`src/rtl/sequential_divider.sv`:
```
`default_nettype none
// ============================================================================
//  Module      : sequential_divider
//  Description : Multi-cycle restoring divider (shift-and-subtract), one
//                quotient bit per cycle, unsigned or two's-complement signed.
//                Start/done handshake; fixed latency of WIDTH+1 clock edges.
//  Revision    : 1.0 - initial release
// ============================================================================
module sequential_divider #(
  parameter int WIDTH = 4
) (
  input  logic             clk,
  input  logic             reset,
  input  logic             start,
  input  logic             operation,
  input  logic [WIDTH-1:0] lhs,
  input  logic [WIDTH-1:0] rhs,
  output logic             busy,
  output logic             done,
  output logic [WIDTH-1:0] quotient,
  output logic [WIDTH-1:0] remainder,
  output logic             div_by_zero,
  output logic             overflow
);

  localparam int             CW       = (WIDTH > 2) ? $clog2(WIDTH) : 1;
  localparam logic [CW-1:0]  LAST     = CW'(WIDTH - 1);
  localparam logic [WIDTH-1:0] ONE    = WIDTH'(1);
  localparam logic [WIDTH-1:0] ALL1   = '1;
  localparam logic [WIDTH-1:0] MOSTNEG = {1'b1, {(WIDTH-1){1'b0}}};

  typedef enum logic [1:0] {
    IDLE = 2'd0,
    CALC = 2'd1,
    FIX  = 2'd2
  } state_t;

  state_t           state;
  logic [CW-1:0]    count;
  logic [WIDTH-1:0] dividend;   // dividend magnitude, shifted out MSB first
  logic [WIDTH-1:0] divisor;    // divisor magnitude
  logic [WIDTH-1:0] prem;       // partial remainder
  logic [WIDTH-1:0] quo;        // quotient magnitude being assembled
  logic [WIDTH-1:0] lhs_raw;    // original dividend, returned on divide-by-zero
  logic             neg_q;
  logic             neg_r;
  logic             zero_flag;
  logic             ovf_flag;

  // Operand sign/magnitude extraction; signs only matter for signed divides.
  logic             lhs_neg;
  logic             rhs_neg;
  logic [WIDTH-1:0] lhs_mag;
  logic [WIDTH-1:0] rhs_mag;
  assign lhs_neg = operation & lhs[WIDTH-1];
  assign rhs_neg = operation & rhs[WIDTH-1];
  assign lhs_mag = lhs_neg ? ((~lhs) + ONE) : lhs;
  assign rhs_mag = rhs_neg ? ((~rhs) + ONE) : rhs;

  // Trial subtraction one bit wider than the operands; MSB set means negative.
  logic [WIDTH:0]   trial;
  assign trial = {prem, dividend[WIDTH-1]} - {1'b0, divisor};

  // Sign-corrected results applied in FIX.
  logic [WIDTH-1:0] q_signed;
  logic [WIDTH-1:0] r_signed;
  assign q_signed = neg_q ? ((~quo) + ONE) : quo;
  assign r_signed = neg_r ? ((~prem) + ONE) : prem;

  // Control FSM and datapath: capture, iterate one bit per cycle, fix up signs.
  always_ff @(posedge clk) begin
    if (reset) begin
      state       <= IDLE;
      count       <= '0;
      dividend    <= '0;
      divisor     <= '0;
      prem        <= '0;
      quo         <= '0;
      lhs_raw     <= '0;
      neg_q       <= 1'b0;
      neg_r       <= 1'b0;
      zero_flag   <= 1'b0;
      ovf_flag    <= 1'b0;
      busy        <= 1'b0;
      done        <= 1'b0;
      quotient    <= '0;
      remainder   <= '0;
      div_by_zero <= 1'b0;
      overflow    <= 1'b0;
    end else begin
      case (state)
        IDLE: begin
          done <= 1'b0;
          if (start) begin
            dividend  <= lhs_mag;
            divisor   <= rhs_mag;
            lhs_raw   <= lhs;
            neg_q     <= lhs_neg ^ rhs_neg;
            neg_r     <= lhs_neg;
            zero_flag <= (rhs == '0);
            ovf_flag  <= operation && (lhs == MOSTNEG) && (rhs == ALL1);
            prem      <= '0;
            quo       <= '0;
            count     <= LAST;
            busy      <= 1'b1;
            state     <= CALC;
          end
        end

        CALC: begin
          dividend <= dividend << 1;
          if (!trial[WIDTH]) begin
            prem <= trial[WIDTH-1:0];
            quo  <= {quo[WIDTH-2:0], 1'b1};
          end else begin
            // Restore: shifted remainder is below the divisor, so it fits WIDTH bits.
            prem <= {prem[WIDTH-2:0], dividend[WIDTH-1]};
            quo  <= {quo[WIDTH-2:0], 1'b0};
          end
          if (count == '0) begin
            state <= FIX;
          end else begin
            count <= count - CW'(1);
          end
        end

        FIX: begin
          if (zero_flag) begin
            quotient  <= ALL1;
            remainder <= lhs_raw;
          end else if (ovf_flag) begin
            quotient  <= lhs_raw;
            remainder <= '0;
          end else begin
            quotient  <= q_signed;
            remainder <= r_signed;
          end
          div_by_zero <= zero_flag;
          overflow    <= ovf_flag & ~zero_flag;
          done        <= 1'b1;
          busy        <= 1'b0;
          state       <= IDLE;
        end

        default: begin
          state <= IDLE;
          busy  <= 1'b0;
          done  <= 1'b0;
        end
      endcase
    end
  end

endmodule
`default_nettype wire

```
`config.mk`:
```
export PLATFORM = ihp-sg13g2
export DESIGN_NAME = sequential_divider
export DESIGN_NICKNAME = d
export VERILOG_FILES = /design/src/rtl/sequential_divider.sv
export SDC_FILE = /design/constraint.sdc
export NUM_CORES = 1
export LEC_CHECK = 0
export BUFFER_PORTS_ARGS = -buffer_cell sg13g2_buf_2
export CAP_MARGIN = 20
export CORE_ASPECT_RATIO = 0.75
export CORE_UTILIZATION = 53
export CTS_CLUSTER_DIAMETER = 120
export DETAILED_ROUTE_END_ITERATION = 8
export PLACE_DENSITY = 0.77
export SLEW_MARGIN = 20
export SYNTH_ARGS = -nofsm -noshare
export SYNTH_HDL_FRONTEND = slang
export SYNTH_SLANG_ARGS = --single-unit
export TNS_END_PERCENT = 30
```
`constraint.sdc`:
```
create_clock -name clk -period 1 [get_ports clk]
set_input_delay 0 -clock clk [delete_from_list [all_inputs] [get_ports clk]]
set_output_delay 0 -clock clk [all_outputs]
set_load 0.005 [all_outputs]
```
==> impl_metrics.py, run 1 <==
metrics = {
    "outcome": {
        "status": "finished, violations left",
        "violations": "negative setup slack",
    },
    "clocking": {
        "clkSlewWorstSetupHoldPaths_ns": 0.04,
        "htree_levels": 3,
        "numCtsBuffers": 9,
        "clock_latency_ns": 0.23,
        "cts.sinks": 40,
        "cts.root.buffer_cell": "buf_4",
        "cts_buffer_depth": 2,
        "tritoncts": "done",
    },
    "layout": {
        "final_cells": 376,
        "layout.nets": 390,
        "drive_above_1_share_pct": 16.8,
        "area_growth_pct": 25.1,
        "diodes": 0,
        "fillers": 370,
    },
    "worst_setup_path": {
        "slowest_delay_ns": 0.19,
        "crit_buf_inv": 2,
        "path_delay_family": "simple AND/OR/NAND/NOR gates",
        "worstSetupPathType": "register to register",
        "arrival_ns": 1.22,
        "end_kind": "register",
        "critPathLaunchType": "register",
        "cp.required_ns": 1.11,
        "crit_chain": "nand2b_2, a21o_2, a221oi_1, buf_2, buf_1, nand4_1, nand3_1",
        "cp_slowest_cell": "dfrbpq_2",
        "cp_max_fo": 7,
    },
    "sta": {
        "fin_crit_sh_pct": 111,
        "setup_violations": 5,
        "fin_tns_setup_ns": -0.283,
        "clock_skew_ns": 0.00460,
        "fin_ws_ns": -0.106,
        "drv_fanout": 0,
        "maxSlewViolCount": 0,
        "slew_headroom_pct": 92.4,
        "max_freq_mhz": 904,
        "worst_pin_slew_ns": 0.191,
        "period_minus_slack_ns": 1.11,
        "finalHoldViolations": 0,
        "rsz0062_at_grt": "yes",
    },
    "detailed_routing": {
        "detail_route.vias_per_cell": 5.68,
        "routedWlPerCell_um": 20.9,
        "drt-metal2-wl_um": 4100,
        "wl_metal4_um": 303,
        "drt_pre_antenna_iters": 4,
        "dr_total_vias": 2135,
        "first_iter_violations": 128,
        "detail-route-antenna-nets": 0,
        "drt_wl_total_um": 7860,
        "metal3_length_um": 3400,
        "drc": 0,
    },
    "global_route": {
        "grt_max_degree": 9,
        "grt_usage_pct": 7.59,
        "antenna_found_initial": 0,
        "first_global_vias": 2115,
        "grt_overflow": 0,
        "grt_pass1_wl_um": 12800,
    },
    "synth": {
        "yosysUniqueCellTypes": 32,
        "netlist_instances": 265,
        "syn_area_um2": 4060,
        "ys.flop_type": "dfrbpq_1",
        "synth_area_per_cell_um2": 15.3,
        "synth_comb_area_leader": "simple AND/OR/NAND/NOR gates",
        "synth.most_common_cell": "dfrbpq_1",
        "yosys-top-cells-count": "dfrbpq_1, nand2_1, a21oi_1",
        "synth_top_area_share_pct": 48.2,
        "synth_top_area_cell": "dfrbpq_1",
        "yosys-top-cells-area": "dfrbpq_1, nand2_1, a21oi_1",
        "yosysWarningCount": 1,
        "synth_xor_area_share_pct": 4.64,
        "synth-seq-cells": 40,
        "synth_compound_area_share_pct": 17.5,
        "synthMuxAreaShare_pct": 0,
        "synth-simple-area-share_pct": 25.1,
        "ys_seq_area_share_pct": 48.2,
    },
    "floorplanning": {
        "io_pins": 24,
        "die_y_um": 111,
        "die_w_um": 136,
        "start_util_pct": 56.1,
        "tap_cells": 0,
        "row_count": 19,
        "core_area_um2": 7240,
        "die_area_um2": 15100,
    },
    "power_and_ir_drop": {
        "p_leak_nw": 157,
        "power.density_nw_per_um2": 665,
        "ir_drop_mv": 8.94,
    },
    "placed_design": {
        "numPortBuffers": 23,
        "placed_cells": 358,
        "dp_hpwl_um": 6180,
        "place_worst_setup_slack_ns": -0.0318,
        "gp_congestion": 0.508,
    },
    "flow_run": {
        "drv_cap": 0,
    },
    "hold_path": {
        "min_path_type": "input port to register",
    },
}
routing by layer:
metal   global-route usage (%)  share of wire (%)
Metal5                       0               0.67
Metal2                    19.1                 52
Metal4                   0.183                3.9
Metal3                    11.9                 43
final cells by class:
cell class	instances	area, um^2	area share, %
sequential	40	1970	38.7
inverter	10	56.2	1.11
tie	40	290	5.71
clock buffer	9	131	2.57
timing repair buffer	76	666	13.1
multi-input combinational	201	1970	38.8
flip-flops by register name, summed over array words and instances, names as in the netlist:
register,count
divisor,4
zero_flag,1
neg_r,1
remainder,4
ovf_flag,1
prem,4
state,2
overflow,1
count,2
lhs_raw,4
busy,1
done,1
neg_q,1
div_by_zero,1
quotient,4
quo,4
dividend,4
through the flow:
step | power, mW | utilization (%) | instance area [um^2] | hold slack [ns]
floorplan | 2.55 | - | 4350 | 0.106
global placement | 2.68 | 65.7 | 4760 | 0.190
detailed placement | 2.69 | 65.7 | 4760 | 0.195
CTS | 3.38 | 68.9 | 4990 | 0.000243
global route | 3.51 | 70.2 | 5080 | 0.00635
finish | 3.38 | 70.2 | 5080 | 0.00519
worst paths after layout:
check                                               from                  endpoint  slack (ns)  depth (start not counted)
worst max register to register   divisor[1]$_SDFFE_PP0P_      prem[0]$_SDFFE_PP0P_       -0.11                          7
worst min register to register  dividend[1]$_SDFFE_PP0P_  dividend[1]$_SDFFE_PP0P_        0.30                          2
worst min-delay path                              lhs[3]   lhs_raw[3]$_SDFFE_PP0P_       0.005                          3
worst max-delay path             divisor[1]$_SDFFE_PP0P_      prem[0]$_SDFFE_PP0P_       -0.11                          7
cells in the final DEF (no fill, tap or decap):
cell,synthesis,final
buf_1,7,39
nand2_2,0,1
nand3_1,10,10
nand3b_1,3,3
a221oi_1,5,5
nand2b_1,11,11
buf_4,1,11
buf_2,4,30
nand2_1,38,37
nor3_2,0,2
dfrbpq_1,40,36
xnor2_1,11,11
inv_2,0,1
or3_1,1,1
tiehi,1,40
and3_1,4,4
and2_1,6,5
nor3_1,9,7
dfrbpq_2,0,4
nor4_2,0,1
a21oi_1,29,29
xor2_1,2,2
dlygate4sd3_1,0,5
and2_2,0,1
nor2_2,0,4
a22oi_1,6,6
a21o_1,6,6
or2_1,3,3
or2_2,1,1
inv_1,10,9
o21ai_1,24,24
nor2b_2,1,4
a21o_2,1,1
nand2b_2,1,1
nor2_1,16,12
nor2b_1,6,3
or3_2,1,1
nand4_1,5,5
timing repair:
action,in CTS,in global routing
setup endpoints to repair,6,27
pin swaps,1,8
setup buffers,0,4
hold buffers,5,0
hold endpoints to repair,7,0
gates resized for setup,4,19
cloned,0,0
worst reg2reg max path: stages, from the launching register on:
cell	delay (ns)
dfrbpq_2	0.19
nand2b_2	0.11
a21o_2	0.14
a221oi_1	0.14
buf_2	0.15
buf_1	0.09
nand4_1	0.11
nand3_1	0.06
power breakdown:
part           total (mW)  switching, mW  internal [mW]
logic               0.410          0.229          0.181
registers            2.30         0.0388           2.26
clock network       0.674          0.344          0.329
kinds of logic (layout without fill, tap and decap cells):
group                  Yosys count  in the layout
other                            1             40
XOR/XNOR                        13             13
buffers and inverters           23             95
AO/OA/AOI/OAI                   71             71
AND/OR/NAND/NOR                117            117
flip-flops                      40             40
No activity file was read; power rests on OpenSTA's default activity.
==> run 2, diff against run 1 <==
--- a/config.mk
+++ b/config.mk
@@ -5,13 +5,14 @@
 export SDC_FILE = /design/constraint.sdc
 export NUM_CORES = 1
 export LEC_CHECK = 0
+export ABC_AREA = 1
 export BUFFER_PORTS_ARGS = -buffer_cell sg13g2_buf_2
-export CAP_MARGIN = 20
+export CAP_MARGIN = 25
 export CORE_ASPECT_RATIO = 0.75
-export CORE_UTILIZATION = 53
+export CORE_UTILIZATION = 50
 export CTS_CLUSTER_DIAMETER = 120
 export DETAILED_ROUTE_END_ITERATION = 8
-export PLACE_DENSITY = 0.77
+export PLACE_DENSITY = 0.74
 export SLEW_MARGIN = 20
 export SYNTH_ARGS = -nofsm -noshare
 export SYNTH_HDL_FRONTEND = slang
==> run 2 against run 1 <==
Compared with the run above: the flow still finishes with violations (negative setup slack); via count is 5.0% lower; global-route usage is 0.33 points lower; worst setup slack worse by 0.046 ns; maximum frequency is 4.0% lower; routed wire length is 4.2% lower; final cell count is 1.9% higher; non-clock buffer count is 5 lower.
==> impl_metrics.py, run 2 <==
metrics = {
    "layout": {
        "multi_input_area_um2": 1630,
        "diodes": 0,
        "fillers": 371,
        "drive_above_1_share_pct": 17.2,
        "final_common_cell": "inv_1",
        "layout.nets": 397,
        "area_growth_pct": 28.1,
        "final_cell_mix": "inv_1, o21ai_1, tiehi",
        "seqCellArea_um2": 1960,
        "final_cells": 383,
    },
    "sta": {
        "maxSlewViolCount": 0,
        "period_minus_slack_ns": 1.15,
        "fin_ws_ns": -0.152,
        "worst_pin_slew_ns": 0.223,
        "max_freq_mhz": 868,
        "rsz0062_at_grt": "yes",
        "drv_fanout": 0,
        "setup_violations": 5,
        "slew_headroom_pct": 91.1,
        "finalHoldViolations": 0,
        "fin_crit_sh_pct": 115,
        "clock_skew_ns": 0.00448,
    },
    "detailed_routing": {
        "dr_total_vias": 2029,
        "first_iter_violations": 131,
        "detail-route-antenna-nets": 0,
        "detail_route.vias_per_cell": 5.30,
        "drt_wl_total_um": 7530,
        "routedWlPerCell_um": 19.7,
        "drc": 0,
        "drt_pre_antenna_iters": 4,
    },
    "floorplanning": {
        "start_util_pct": 53.2,
        "die_y_um": 111,
        "die_w_um": 137,
        "die_area_um2": 15200,
        "core_area_um2": 7270,
        "tap_cells": 0,
        "io_pins": 24,
        "row_count": 19,
    },
    "global_route": {
        "first_global_vias": 2017,
        "gr-usage-metal3_pct": 11.9,
        "grt_usage_pct": 7.27,
        "top_usage_layer": "Metal2",
        "grt_pass1_wl_um": 12200,
        "grt_overflow": 0,
        "grt_max_degree": 9,
        "antenna_found_initial": 0,
        "metal2_usage_pct": 17.7,
        "metal4_usage_pct": 0,
    },
    "worst_setup_path": {
        "reg2reg_depth": 13,
        "cp_slowest_cell": "dfrbpq_1",
        "r2r_slack_ns": -0.15,
        "cp.required_ns": 1.10,
        "regToRegEndpoint": "prem[2]$_SDFFE_PP0P_",
        "rr_startpoint": "divisor[0]$_SDFFE_PP0P_",
        "cp_common_cell": "nand2_2",
        "crit_chain": "inv_2, nor2_2, o21ai_1, nand2_1, nand2_2, nand2_2, nand3_1, nand2_2, buf_4, inv_4, nand2_2, nand3_1, o21ai_1",
        "critPathLaunchType": "register",
        "slowest_delay_ns": 0.19,
        "cp_max_fo": 5,
        "end_kind": "register",
        "arrival_ns": 1.25,
        "worstSetupPathType": "register to register",
    },
    "power_and_ir_drop": {
        "power.density_nw_per_um2": 728,
        "switching_share_pct": 20.4,
        "ir_drop_mv": 13.2,
        "p_comb_share_pct": 16.6,
        "seqPwrFrac_pct": 64.8,
        "finalPower_mw": 3.61,
        "intPower_mw": 2.87,
        "clock_power_share_pct": 18.7,
        "p_leak_nw": 168,
        "p_sw_mw": 0.737,
    },
    "clocking": {
        "cts_buffer_depth": 2,
        "clkSlewWorstSetupHoldPaths_ns": 0.04,
        "cts.root.buffer_cell": "buf_4",
        "cts.sinks": 40,
        "clock_latency_ns": 0.23,
        "numCtsBuffers": 9,
        "htree_levels": 3,
        "tritoncts": "done",
    },
    "synth": {
        "yosys-top-cells-area": "dfrbpq_1, o21ai_1, nand2_1",
        "synth_comb_area_leader": "simple AND/OR/NAND/NOR gates",
        "synthMuxAreaShare_pct": 0,
        "yosysUniqueCellTypes": 23,
        "ys_seq_area_share_pct": 50.7,
        "synth_compound_area_share_pct": 18.4,
        "yosys-top-cells-count": "inv_1, nand2_1, o21ai_1",
        "synth_area_per_cell_um2": 14.4,
        "netlist_instances": 269,
        "synth_top_area_cell": "dfrbpq_1",
        "synth_xor_area_share_pct": 3.00,
        "syn_area_um2": 3870,
        "synth-seq-cells": 40,
        "synth_top_area_share_pct": 50.7,
        "yosysWarningCount": 1,
        "synth-simple-area-share_pct": 19.8,
        "ys.flop_type": "dfrbpq_1",
    },
    "hold_path": {
        "min_path_type": "input port to register",
        "min_delay_worst_endpoint": "divisor[0]$_SDFFE_PP0P_",
        "holdCritStartpoint": "rhs[0]",
        "whs_path_depth": 3,
    },
    "placed_design": {
        "numPortBuffers": 23,
        "placed_cells": 354,
        "dp_hpwl_um": 5790,
        "gp_congestion": 0.508,
    },
    "outcome": {
        "status": "finished, violations left",
        "violations": "negative setup slack",
    },
    "flow_run": {
        "drv_cap": 0,
    },
}
[run 2: changes by cell type in the layout (fill, tap and decap cells not counted), sizes merged, moves of 5 or more]
cell    change
inv        +38
o21ai      +17
nand2      +11
nor3        -8
buf         -7
a21o        -6
and2        -6
nand2b      -6
nor2b       -6
a22oi       -5
[run 2: cell type report]
cell class / instances / area share (%)
inverters: 48 / 5.53
repair buffers: 71 / 13.4
flip-flops and latches: 40 / 39.6
tie cells: 40 / 5.86
clock buffers: 9 / 2.64
multi-input cells: 175 / 32.9
[run 2: worst max-delay path, delay by kind of cell (launching register included)]
kind	cells	cell delay, ns
DFF	1	0.19
AOI/OAI and AO/OA	2	0.14
and+or+nand+nor	8	0.52
buffers and inverters	3	0.18
[run 2: logic make-up (layout without fill, tap and decap cells)]
| family | count (synthesis) | in the layout |
|---|---|---|
| other cells | 1 | 40 |
| compound gates | 76 | 76 |
| buf+inv | 53 | 128 |
| xor+xnor | 8 | 8 |
| simple gates | 91 | 91 |
| flops | 40 | 40 |
[run 2: metrics by stage]
| step | hold WS [ns] | utilization [%] | cell area (um^2) | setup WS, ns | setup TNS (ns) |
|---|---|---|---|---|---|
| 6_report | 0.00827 | 68.1 | 4950 | -0.152 | -0.694 |
| 5_1_grt | 0.00206 | 68.1 | 4950 | -0.257 | -1.36 |
| 3_5_place_dp | 0.193 | 62.7 | 4560 | -0.0758 | -0.239 |
| 3_3_place_gp | 0.194 | 62.7 | 4560 | 0.0273 | 0 |
| 4_1_cts | 0.00396 | 67.2 | 4890 | -0.0591 | -0.258 |
| 2_1_floorplan | 0.113 | - | 4150 | 0.00360 | 0 |
[run 2: worst max-delay path by stage]
stage	start	end	slack (ns)	cells after the start
detailed placement	prem[0]$_SDFFE_PP0P_	prem[3]$_SDFFE_PP0P_	-0.08	10
floorplan	prem[0]$_SDFFE_PP0P_	prem[1]$_SDFFE_PP0P_	0.004	10
CTS	divisor[1]$_SDFFE_PP0P_	prem[3]$_SDFFE_PP0P_	-0.06	12
global placement	divisor[0]$_SDFFE_PP0P_	prem[3]$_SDFFE_PP0P_	0.03	11
finish	divisor[0]$_SDFFE_PP0P_	prem[2]$_SDFFE_PP0P_	-0.15	13
global route	divisor[0]$_SDFFE_PP0P_	prem[2]$_SDFFE_PP0P_	-0.26	13
[run 2: what timing repair did]
action / in CTS / in global routing
setup buffers: 8 / 5
hold buffers: 7 / 0
resized for setup: 7 / 6
endpoints found under the hold margin: 11 / 0
setup endpoints to repair: 5 / 11
pin swaps: 2 / 2
[run 2: per-layer routing]
metal,routed length (um),vias up
Metal2,4020,889
Metal3,3380,38
Metal5,0,-
Metal1,-,1102
Metal4,126,0
[run 2: power groups by stage]
| stage | Sequential [mW] | Clock (mW) | Combinational [mW] |
|---|---|---|---|
| finish | 2.34 | 0.674 | 0.597 |
| global route | 2.34 | 0.757 | 0.666 |
| CTS | 2.33 | 0.695 | 0.530 |
| detailed placement | 2.36 | 0 | 0.467 |
| global placement | 2.36 | 0 | 0.448 |
| floorplan | 2.35 | 0 | 0.303 |
